### src/rtl/perf_pkg.sv
// Shared types and constants for the performance-counter sampler.
package perf_pkg;

    typedef enum logic [1:0] {IDLE, WAIT, SWEEP, CLEAR} state_t;

    localparam int CTR_CYCLE   = 0;
    localparam int CTR_INSTR   = 1;
    localparam int CTR_CHIT    = 2;
    localparam int CTR_CMISS   = 3;
    localparam int CTR_BTAKEN  = 4;
    localparam int CTR_BNTAKEN = 5;
    localparam int CTR_BMISP   = 6;
    localparam int CTR_STALL   = 7;
    localparam int CTR_IRQ     = 8;

    localparam int DEF_NUM_CTRS = 9;
    localparam int DEF_SEL_W    = 4;
    localparam int DEF_DATA_W   = 32;

    typedef struct packed {
        logic [DEF_SEL_W-1:0]  index;
        logic                  last;
        logic [DEF_DATA_W-1:0] data;
    } entry_t;

endpackage

### src/rtl/perf_sample_fifo.sv
// Synchronous FIFO for sampled counter entries; DEPTH must be a power of two.
module perf_sample_fifo #(
    parameter int DEPTH = 16,
    parameter int WIDTH = 37,
    localparam int AW = $clog2(DEPTH),
    localparam int CW = AW + 1
) (
    input  logic             clk,
    input  logic             rst,
    input  logic             push,
    input  logic [WIDTH-1:0] push_data,
    input  logic             pop,
    output logic [WIDTH-1:0] head,
    output logic [CW-1:0]    count,
    output logic [CW-1:0]    free
);

    logic [WIDTH-1:0] mem [DEPTH];
    logic [AW-1:0]    wr_ptr;
    logic [AW-1:0]    rd_ptr;
    logic             do_push;
    logic             do_pop;

    assign do_pop  = pop && (count != '0);
    assign do_push = push && ((count != CW'(DEPTH)) || do_pop);

    always_ff @(posedge clk or posedge rst) begin
        if (rst) begin
            wr_ptr <= '0;
            rd_ptr <= '0;
            count  <= '0;
        end else begin
            if (do_push) wr_ptr <= wr_ptr + AW'(1);
            if (do_pop)  rd_ptr <= rd_ptr + AW'(1);
            count <= count + CW'(do_push) - CW'(do_pop);
        end
    end

    always_ff @(posedge clk) begin
        if (do_push) mem[wr_ptr] <= push_data;
    end

    // Storage is not reset, so an empty FIFO presents zeros rather than stale data.
    assign head = (count != '0) ? mem[rd_ptr] : '0;
    assign free = CW'(DEPTH) - count;

endmodule

### src/rtl/perf_sampler.sv
// Periodic freeze-and-sweep sampler for the performance-counter unit.
// Define PERF_SAMPLER_IRQ_EN to generate the sweep-complete irq pulse; otherwise irq is tied low.
module perf_sampler
    import perf_pkg::*;
#(
    parameter int NUM_CTRS   = DEF_NUM_CTRS,
    parameter int SEL_W      = 4,
    parameter int DATA_W     = 32,
    parameter int FIFO_DEPTH = 16,
    parameter int PERIOD_W   = 24
) (
    input  logic                clk,
    input  logic                rst,
    input  logic                start,
    input  logic                stop,
    input  logic [PERIOD_W-1:0] period,
    input  logic                auto_clear,
    output logic                ctr_enable,
    output logic [SEL_W-1:0]    ctr_select,
    output logic                ctr_reset,
    input  logic [DATA_W-1:0]   ctr_value,
    output logic                out_valid,
    input  logic                out_ready,
    output logic [DATA_W-1:0]   out_data,
    output logic [SEL_W-1:0]    out_index,
    output logic                out_last,
    output logic                busy,
    output logic                overflow,
    output logic                irq
);

    localparam int EW = SEL_W + 1 + DATA_W;
    localparam int CW = $clog2(FIFO_DEPTH) + 1;
    localparam logic [SEL_W-1:0] LAST_SEL = SEL_W'(NUM_CTRS - 1);

    state_t              state;
    logic [PERIOD_W-1:0] timer;
    logic [PERIOD_W-1:0] period_q;
    logic [PERIOD_W-1:0] load_val;
    logic                clear_q;
    logic                stop_pend;
    logic                push;
    logic                last_sel;
    logic                room;
    logic [EW-1:0]       push_data;
    logic [EW-1:0]       head;
    logic [CW-1:0]       fifo_count;
    logic [CW-1:0]       fifo_free;

    assign load_val  = (period == '0) ? PERIOD_W'(1) : period;
    assign push      = (state == SWEEP);
    assign last_sel  = (ctr_select == LAST_SEL);
    assign push_data = {ctr_select, last_sel, ctr_value};
    assign room      = (fifo_free >= CW'(NUM_CTRS));

    perf_sample_fifo #(
        .DEPTH (FIFO_DEPTH),
        .WIDTH (EW)
    ) u_fifo (
        .clk       (clk),
        .rst       (rst),
        .push      (push),
        .push_data (push_data),
        .pop       (out_valid && out_ready),
        .head      (head),
        .count     (fifo_count),
        .free      (fifo_free)
    );

    assign out_valid = (fifo_count != '0);
    assign {out_index, out_last, out_data} = head;

    // A stop seen mid-sweep is parked in stop_pend so the sweep and its clear always finish.
    always_ff @(posedge clk or posedge rst) begin
        if (rst) begin
            state      <= IDLE;
            timer      <= '0;
            period_q   <= '0;
            clear_q    <= 1'b0;
            stop_pend  <= 1'b0;
            ctr_enable <= 1'b0;
            ctr_select <= '0;
            ctr_reset  <= 1'b0;
            busy       <= 1'b0;
            overflow   <= 1'b0;
        end else begin
            ctr_reset <= 1'b0;
            case (state)
                IDLE: begin
                    if (start && !stop) begin
                        period_q   <= load_val;
                        timer      <= load_val;
                        clear_q    <= auto_clear;
                        overflow   <= 1'b0;
                        stop_pend  <= 1'b0;
                        ctr_enable <= 1'b1;
                        busy       <= 1'b1;
                        state      <= WAIT;
                    end
                end
                WAIT: begin
                    if (stop) begin
                        state      <= IDLE;
                        ctr_enable <= 1'b0;
                        busy       <= 1'b0;
                    end else if (timer == PERIOD_W'(1)) begin
                        if (room) begin
                            state      <= SWEEP;
                            ctr_enable <= 1'b0;
                            ctr_select <= '0;
                        end else begin
                            overflow <= 1'b1;
                            timer    <= period_q;
                        end
                    end else begin
                        timer <= timer - PERIOD_W'(1);
                    end
                end
                SWEEP: begin
                    if (stop) stop_pend <= 1'b1;
                    if (last_sel) begin
                        ctr_select <= '0;
                        if (clear_q) begin
                            state     <= CLEAR;
                            ctr_reset <= 1'b1;
                        end else if (stop || stop_pend) begin
                            state     <= IDLE;
                            busy      <= 1'b0;
                            stop_pend <= 1'b0;
                        end else begin
                            state      <= WAIT;
                            timer      <= period_q;
                            ctr_enable <= 1'b1;
                        end
                    end else begin
                        ctr_select <= ctr_select + SEL_W'(1);
                    end
                end
                CLEAR: begin
                    if (stop || stop_pend) begin
                        state     <= IDLE;
                        busy      <= 1'b0;
                        stop_pend <= 1'b0;
                    end else begin
                        state      <= WAIT;
                        timer      <= period_q;
                        ctr_enable <= 1'b1;
                    end
                end
                default: state <= IDLE;
            endcase
        end
    end

`ifdef PERF_SAMPLER_IRQ_EN
    always_ff @(posedge clk or posedge rst) begin
        if (rst) irq <= 1'b0;
        else     irq <= push && last_sel;
    end
`else
    assign irq = 1'b0;
`endif

endmodule

### config.mk
export PLATFORM = asap7
export DESIGN_NAME = perf_sampler
export DESIGN_NICKNAME = d
export VERILOG_FILES = /design/src/rtl/perf_pkg.sv /design/src/rtl/perf_sample_fifo.sv /design/src/rtl/perf_sampler.sv
export SDC_FILE = /design/constraint.sdc
export NUM_CORES = 1
export LEC_CHECK = 0
export BUFFER_PORTS_ARGS = -buffer_cell BUFx3_ASAP7_75t_R
export CORE_MARGIN = 0.5
export CORE_UTILIZATION = 67
export CORNER = BC
export DETAILED_ROUTE_END_ITERATION = 12
export PLACE_DENSITY_LB_ADDON = 0.05
export SLEW_MARGIN = 20
export SYNTH_ARGS = -nofsm -noshare
export SYNTH_HDL_FRONTEND = slang
export SYNTH_SLANG_ARGS = --single-unit
### constraint.sdc
# times in ps, capacitances in fF
create_clock -name clk -period 540 [get_ports clk]
set_input_delay 54 -clock clk [delete_from_list [all_inputs] [get_ports clk]]
set_output_delay 54 -clock clk [all_outputs]
set_load 5 [all_outputs]
==> impl_metrics.yaml, run 1 <==
outcome:
  status: "complete, no violations"
clocking:
  postCtsSetupBuffers: 0
  cts.sinks: 665
  clockBufferDepth: 3
  cts_root_buffer: "BUFx8"
  holdBufCountCts: 24
  path_clk_slew_ps: 15
  htreeDepth: 2
  cts_buffers: 35
  clkLatencyLatePin_ps: 71
  post_cts_resized: 0
  cts_tree: "done"
worst_hold_path:
  hold_class: "primary input to register"
timing:
  hold_viol_final: 0
  relSlewSlack_pct: 29.2
  finalCriticalPeriod_ps: 440
  skew_ps: 7.13
  timing.final.crit_share_pct: 81.5
  rsz0062_at_grt: "no"
  slew_violations: 0
  setup-violations-final: 0
  fmaxAchievable_mhz: 2270
  tns_ps: 0
  worstMarginPinSlew_ps: 227
  setup_slack_ps: 99.7
global_routing:
  grt_pass1_vias: 28840
  grt_pass1_wl_um: 14800
  grt_util_all_layers_pct: 15.2
  grt_start_max_net_pins: 150
  grt.overflow.total: 0
placed_design:
  dp_slack_ps: 165
  place.port_buffers: 107
  gp_congestion: 0.570
  dpl.hpwl_um: 5800
critical_path:
  required_ps: 486
  cp_max_fo: 65
  arrival_ps: 386
  crit_chain: "BUFx3 -> NAND2x1 -> OA211x2 -> OR3x1 -> AND3x1 -> OA21x2 -> BUFx3"
  critPathBufInv: 2
  max_stage_delay_ps: 77
  cp-end-kind: "output port"
  slowest_stage: "DFFASRHQNx1"
  criticalPathCategory: "register to output port"
  crit_path_frequent_cell: "BUFx3"
  critPathLaunchType: "register"
  cp_top_family: "flip-flops"
yosys:
  avgSynthCellArea_um2: 0.125
  ys_seq_area_share_pct: 43.1
  yosysWarnings: 1
  syn_area_um2: 465
  synth-main-ff-cell: "DFFHQNx1"
  synth_cell_types: 40
  synthArstFlopShare_pct: 11.0
  synth-seq-cells: 665
  netlist_instances: 3728
finish:
  syn_to_final_growth_pct: 4.25
  fin_nets: 3765
  layout-drive-gt1-share_pct: 22.6
  n_antenna_cell: 0
power_and_ir_drop:
  peakVddDrop_uv: 8320
  power_density_nw_per_um2: 20900
  p_leak_nw: 299
detailed_routing:
  dr.pass1.iters: 4
  drt_wl_total_um: 9550
  via_count: 31797
  routedWlPerCell_um: 2.41
  drc: 0
  detail-route-antenna-nets: 0
  first_iter_violations: 943
  vias_per_cell: 8.01
floorplan:
  dieWidth_um: 27.3
  die_area_um2: 747
  die_h_um: 27.3
  fp-row-count: 97
  start_util_pct: 67.5
  coreArea_um2: 689
  ios: 109
run:
  cap_violations: 0
## state kept, by name, summed over array words and instances, names as in the netlist
| name | cells |
|---|---|
| overflow | 1 |
| ctr_reset | 1 |
| u_fifo.mem | 592 |
| u_fifo.count | 5 |
| u_fifo.wr_ptr | 4 |
| busy | 1 |
| ctr_select | 4 |
| period_q | 24 |
| ctr_enable | 1 |
| clear_q | 1 |
| stop_pend | 1 |
| state | 2 |
| u_fifo.rd_ptr | 4 |
| timer | 24 |
## worst paths after layout
check	startpoint	to	slack, ps	cells after the start
min	ctr_value[0]	u_fifo.mem[6][0]$_DFFE_PP_	5	2
max reg2reg	state[0]$_DFFE_PP0P_	u_fifo.mem[13][22]$_DFFE_PP_	147	8
min in group asynchronous	rst	overflow$_DFFE_PP0P_	9	4
max	u_fifo.rd_ptr[1]$_DFFE_PP0P_	out_data[0]	100	7
max in group asynchronous	rst	period_q[20]$_DFFE_PP0P_	444	6
min reg2reg	timer[11]$_DFFE_PP0P_	timer[11]$_DFFE_PP0P_	40	1
## logic make-up after synthesis
kind of cell | count (synthesis) | synth area share [%]
AND/OR/NAND/NOR | 1219 | 23.2
AO/OA/AOI/OAI | 1127 | 24.4
buffers and inverters | 701 | 8.82
flip-flops | 665 | 43.1
XOR/XNOR | 13 | 0.449
other | 2 | 0.0188
adder cells (fa/ha/maj) | 1 | 0.0439
## Yosys cell counts, drive strengths merged, types with 8 or more instances
cell type | number | share of area, %
DFFHQN | 592 | 37
AO21 | 552 | 10
NOR2 | 442 | 8.3
NAND2 | 424 | 8.0
INV | 370 | 3.5
BUF | 331 | 5.3
OA211 | 300 | 7.5
OA21 | 212 | 4.7
OR3 | 149 | 2.8
AND3 | 131 | 2.5
DFFASRHQN | 73 | 6.0
AND2 | 35 | 0.66
AOI21 | 20 | 0.50
AND4 | 19 | 0.42
XNOR2 | 12 | 0.41
OAI21 | 9 | 0.23
AO22 | 8 | 0.23
OAI22 | 8 | 0.25
## final cells by class
type | count | area [um2]
Clock buffer | 51 | 13.5
Clock inverter | 9 | 1.22
Fill cell | 3642 | 204
Inverter | 370 | 16.3
Multi-Input combinational cell | 2360 | 224
Sequential cell | 665 | 200
Tap cell | 243 | 7.09
Tie cell | 74 | 3.24
Timing Repair Buffer | 196 | 19.3
## per-layer routing
metal | up-vias | global-route usage (%) | routed length, um
M1 | 12204 | - | -
M2 | 17502 | 37.1 | 3500
M3 | 1926 | 32.8 | 4880
M4 | 161 | 2.31 | 1020
M5 | 2 | 1.77 | 149
M6 | 2 | 0 | 0
M7 | - | 0 | 0
## cells in the final DEF, fill, tap and decap left out, types with 5 or more instances in the layout
cell type	n
NOR2x1	442
TIEHIx1	73
OA211x2	300
BUFx2	30
XNOR2x2	12
NAND2x1	424
AO21x1	552
OAI21x1	9
DFFASRHQNx1	73
OR4x1	5
BUFx16f	36
AND3x1	127
OAI22x1	8
OR3x1	149
INVx2	6
BUFx8	6
DFFHQNx1	592
AND4x1	16
AND2x2	35
INVx3	6
BUFx12	5
INVx1	364
AOI21x1	20
BUFx6f	24
BUFx3	140
OA21x2	212
AO22x1	8
## through the flow
| stage | total power [mW] | hold slack [ps] | std cells | area, um2 | utilization (%) |
|---|---|---|---|---|---|
| floorplan | 8.14 | 37.0 | 3800 | 468 | - |
| global placement | 8.70 | 38.4 | 3876 | 466 | 67.7 |
| detailed placement | 8.75 | 39.4 | 3876 | 466 | 67.7 |
| CTS | 10.1 | 2.17 | 3960 | 483 | 70.1 |
| global route | 10.4 | 1.01 | 3968 | 485 | 70.4 |
| finish | 10.1 | 5.25 | 3968 | 485 | 70.4 |
## power by group
group / total, mW / switching (mW) / internal (mW)
Combinational: 4.86 / 2.29 / 2.57
Clock: 1.37 / 0.658 / 0.712
Sequential: 3.89 / 0.620 / 3.27
Note: power is estimated with default switching activity, not from simulation.
==> run 2, diff against run 1 <==
Settings changed: CORE_UTILIZATION 67 to 62.
Clock period 540 ps to 415 ps, I/O delays scaled along.
==> impl_metrics.yaml, run 2 (synthesized netlist as in run 1, its figures left out) <==
detailed_routing:
  routed-wl-m3_um: 5100
  route.m4.wl_um: 1000
  via_count: 32222
  drc: 0
  routedWlPerCell_um: 2.49
  dr.pass1.iters: 4
  drt_wl_total_um: 10100
  vias_per_cell: 7.95
  detail-route-antenna-nets: 0
  wl_m2_um: 3790
  first_iter_violations: 859
clocking:
  cts.sinks: 665
  htreeDepth: 2
  clkLatencyLatePin_ps: 72
  cts_buffers: 36
  path_clk_slew_ps: 21
  cts_tree: "done"
  clockBufferDepth: 3
  cts_root_buffer: "BUFx8"
critical_path:
  criticalPathCategory: "register to output port"
  cp-end-kind: "output port"
  required_ps: 374
  arrival_ps: 352
  cp_max_fo: 48
  critPathLaunchType: "register"
placed_design:
  dpl.hpwl_um: 5750
  gp_congestion: 0.562
  place.port_buffers: 107
global_routing:
  grt_pass1_wl_um: 15400
  grt_start_max_net_pins: 193
  grt_pass1_vias: 29037
  grt_util_all_layers_pct: 14.8
  grt.overflow.total: 0
finish:
  largest_reg_flops: 592
  n_antenna_cell: 0
  fin_nets: 3840
  final_cell_mix: "DFFHQNx1, AO21x1, NOR2x1"
  top_register: "u_fifo.mem"
  multi_input_area_um2: 224
  layout_commonest_cell: "DFFHQNx1"
  top_regs: "u_fifo.mem x592, period_q x24, timer x24"
  fillCellCount: 3906
  layout-drive-gt1-share_pct: 24.4
  syn_to_final_growth_pct: 5.82
  register_area_um2: 200
timing:
  finalCriticalPeriod_ps: 394
  rsz0062_at_grt: "no"
  hold_viol_final: 0
  fin_hold_ws_ps: 3.53
  slew_violations: 0
  relSlewSlack_pct: 42.3
  skew_ps: 7.29
  timing.final.crit_share_pct: 94.8
  tns_ps: 0
  setup-violations-final: 0
  worstMarginPinSlew_ps: 185
  fmaxAchievable_mhz: 2540
floorplan:
  die_h_um: 28.4
  ios: 109
  start_util_pct: 62.4
  fp-row-count: 101
  dieWidth_um: 28.4
  coreArea_um2: 745
  die_area_um2: 805
worst_hold_path:
  hold_class: "primary input to register"
run:
  cap_violations: 0
power_and_ir_drop:
  p_leak_nw: 305
  power_density_nw_per_um2: 27000
  peakVddDrop_uv: 14400
outcome:
  status: "complete, no violations"
[run 2: per-layer routing]
layer	vias to the layer above	global-route usage (%)	share of wire, %
M4	151	1.82	9.9
M3	1931	31.8	51
M2	17784	36.3	38
M5	2	2.09	1.9
M6	0	0	0
M7	-	0	0
M1	12354	-	-
[run 2: cell type report]
| cell class | instances | share of cell area (%) |
|---|---|---|
| multi-input cells | 2360 | 45.6 |
| repair buffers | 270 | 5.21 |
| flip-flops and latches | 665 | 40.7 |
| clock buffers | 56 | 2.86 |
| well taps | 253 | 1.50 |
| tie cells | 74 | 0.658 |
| clock inverters | 5 | 0.145 |
| inverters | 370 | 3.31 |
[run 2: per-stage QoR]
step	total power, mW	setup slack (ps)	cells	instance area (um2)	util [%]
after CTS	13.2	33.2	4041	489	65.6
final	13.3	21.5	4053	492	66.0
after floorplan	10.6	136	3800	468	-
after global placement	11.3	102	3897	468	62.8
after detailed placement	11.4	96.1	3897	468	62.8
after global routing	13.6	5.17	4053	492	66.0
[run 2: repair_timing]
action,CTS,global route
setup buffers,0,1
gates resized for setup,0,12
hold endpoints to repair,517,13
endpoints found under the setup margin,0,7
hold buffers,83,6
[run 2: worst paths after layout]
check,depth (start not counted),slack [ps],endpoint,from
hold reg to reg,1,40,overflow$_DFFE_PP0P_,overflow$_DFFE_PP0P_
max in group asynchronous,6,359,timer[5]$_DFFE_PP0P_,rst
hold / removal,3,4,u_fifo.mem[6][22]$_DFFE_PP_,ctr_value[22]
setup / recovery,9,21,out_data[18],u_fifo.rd_ptr[1]$_DFFE_PP0P_
min in group asynchronous,5,10,state[1]$_DFFE_PP0P_,rst
setup reg to reg,8,88,u_fifo.mem[9][9]$_DFFE_PP_,u_fifo.count[1]$_DFF_PP0_
[run 2: where the power goes]
part / internal [mW] / leakage (nW) / switching, mW
clock network: 0.946 / 14.2 / 0.856
registers: 4.26 / 91.9 / 0.789
logic: 3.39 / 199 / 3.02
[run 2: worst max-delay path, cell delays in order (launching register included)]
cell and delay, ps:
DFFASRHQNx1 56, BUFx3 21, BUFx6f 16, BUFx3 35, NAND2x1 27, OA211x2 24, OR3x1 13, AND3x1 17
OA21x2 16, BUFx3 17
==> run 3, diff against run 2 <==
Settings changed: GPL_TIMING_DRIVEN set to 0, HOLD_SLACK_MARGIN set to 3.0.
==> impl_metrics.yaml, run 3 (synthesized netlist as in run 1, its figures left out) <==
outcome:
  status: "complete, no violations"
critical_path:
  cp_max_fo: 10
  critPathLaunchType: "register"
  crit_path_frequent_cell: "BUFx2"
  cp-end-kind: "output port"
  rrSetupSlack_ps: 113
  crit_chain: "INVx1 -> BUFx2 -> BUFx2 -> OA211x2 -> OR3x1 -> AND3x1 -> OA21x2 -> BUFx3"
  criticalPathCategory: "register to output port"
  arrival_ps: 360
  max_stage_delay_ps: 63
  r2r_cells: 10
  rr_startpoint: "u_fifo.count[1]$_DFF_PP0_"
  slowest_stage: "DFFASRHQNx1"
  required_ps: 374
  r2r_end: "u_fifo.count[4]$_DFF_PP0_"
power_and_ir_drop:
  peakVddDrop_uv: 14800
  power_density_nw_per_um2: 26800
  p_leak_nw: 316
finish:
  largest_reg_flops: 592
  top_regs: "u_fifo.mem x592, period_q x24, timer x24"
  top_register: "u_fifo.mem"
  fillCellCount: 4201
  syn_to_final_growth_pct: 10.0
  n_antenna_cell: 0
  layout-drive-gt1-share_pct: 29.9
  fin_nets: 4167
  layout_commonest_cell: "DFFHQNx1"
  final_cell_mix: "DFFHQNx1, AO21x1, BUFx2"
  layout.cells.non_filler: 4381
  stdcell_area_um2: 511
run:
  cap_violations: 0
placed_design:
  placed_cells: 4161
  dpl.hpwl_um: 8740
  place_area_um2: 485
  place.port_buffers: 106
  dp_slack_ps: 102
  gp_congestion: 0.610
clocking:
  htreeDepth: 2
  cts.sinks: 665
  cts_buffers: 36
  post_cts_resized: 0
  cts_tree: "done"
  clkLatencyLatePin_ps: 74
  clockBufferDepth: 3
  cts_root_buffer: "BUFx8"
  path_clk_slew_ps: 20
detailed_routing:
  drc: 0
  drt_wl_total_um: 13100
  routedWlPerCell_um: 2.99
  via_count: 36144
  dr.pass1.iters: 4
  vias_per_cell: 8.25
  first_iter_violations: 927
  wl_m2_um: 4450
  routed.top_layer: "M6"
  route.m4.wl_um: 2050
  detail-route-antenna-nets: 0
  routed-wl-m3_um: 6340
global_routing:
  grt.overflow.total: 0
  grt_pass1_vias: 30781
  grt_start_max_net_pins: 34
  grt_pass1_wl_um: 18600
  grt_util_all_layers_pct: 19.2
timing:
  tns_ps: 0
  hold_viol_final: 0
  finalCriticalPeriod_ps: 401
  slew_violations: 0
  setup-violations-final: 0
  rsz0062_at_grt: "no"
  worstMarginPinSlew_ps: 92.8
  timing.final.crit_share_pct: 96.7
  fmaxAchievable_mhz: 2490
  relSlewSlack_pct: 71.0
  setup_slack_ps: 13.9
  skew_ps: 8.56
worst_hold_path:
  hold_end: "period_q[3]$_DFFE_PP0P_"
  hold_class: "primary input to register"
  worst_hold_startpoint: "period[3]"
  hold_path_depth: 4
floorplan:
  fp-row-count: 101
  start_util_pct: 62.4
  coreArea_um2: 745
  die_area_um2: 805
  ios: 109
  dieWidth_um: 28.4
  die_h_um: 28.4
-- run 3: cell count changes in the layout (fill, tap and decap cells not counted), sizes merged --
cell / delta
INV: +4
BUF: +324
-- run 3: how the worst max path moves through the flow --
stage                                       from                         to  cells past startpoint
floorplan              u_fifo.count[1]$_DFF_PP0_  u_fifo.count[4]$_DFF_PP0_                     10
global placement    u_fifo.rd_ptr[0]$_DFFE_PP0P_                out_data[3]                      8
detailed placement  u_fifo.rd_ptr[0]$_DFFE_PP0P_                out_data[3]                      8
CTS                 u_fifo.rd_ptr[0]$_DFFE_PP0P_                out_data[3]                      8
global route        u_fifo.rd_ptr[0]$_DFFE_PP0P_                out_data[3]                      8
finish              u_fifo.rd_ptr[0]$_DFFE_PP0P_                out_data[3]                      8
-- run 3: timing repair --
action                                  4_1_cts  5_1_grt
hold buffers                                155        3
hold endpoints to repair                    306        3
endpoints found under the setup margin        0        0
setup buffers                                 0        0
-- run 3: final cells by class --
type	instances	area, um2	area share (%)
Inverter	370	16.2	3.18
Tap cell	253	7.38	1.44
Clock buffer	53	13.6	2.67
Tie cell	74	3.24	0.633
Sequential cell	665	200	39.2
Multi-Input combinational cell	2360	223	43.7
Clock inverter	9	1.06	0.208
Buffer	331	24.8	4.84
Timing Repair Buffer	266	21.4	4.19
-- run 3: critical path: cells and delay by family (launching register included) --
family,cells,cell delay (ps)
compound gates,2,57
flops,1,63
simple gates,2,33
buf+inv,4,118
-- run 3: where the power goes --
part / internal (mW) / leakage (nW) / total (mW) / switching [mW]
clock network: 0.928 / 14.1 / 1.82 / 0.890
logic: 3.47 / 210 / 6.86 / 3.39
registers: 4.26 / 91.9 / 5.01 / 0.753
total: 8.65 / 316 / 13.7 / 5.03
-- run 3: metrics by stage --
| stage | hold slack [ps] | util, % | power [mW] |
|---|---|---|---|
| after detailed placement | 39.5 | 65.1 | 11.8 |
| after floorplan | 37.0 | - | 10.6 |
| after global placement | 38.6 | 65.0 | 11.7 |
| after CTS | 3.36 | 68.6 | 13.6 |
| final | 3.50 | 68.6 | 13.7 |
| after global routing | 3.13 | 68.6 | 14.0 |
-- run 3: routing by layer --
| layer | vias up | GRT usage [%] |
|---|---|---|
| M1 | 13009 | - |
| M2 | 19690 | 46.5 |
| M3 | 3190 | 39.6 |
| M4 | 245 | 4.74 |
| M5 | 10 | 2.69 |
| M6 | 0 | 0.0313 |
| M7 | - | 0 |
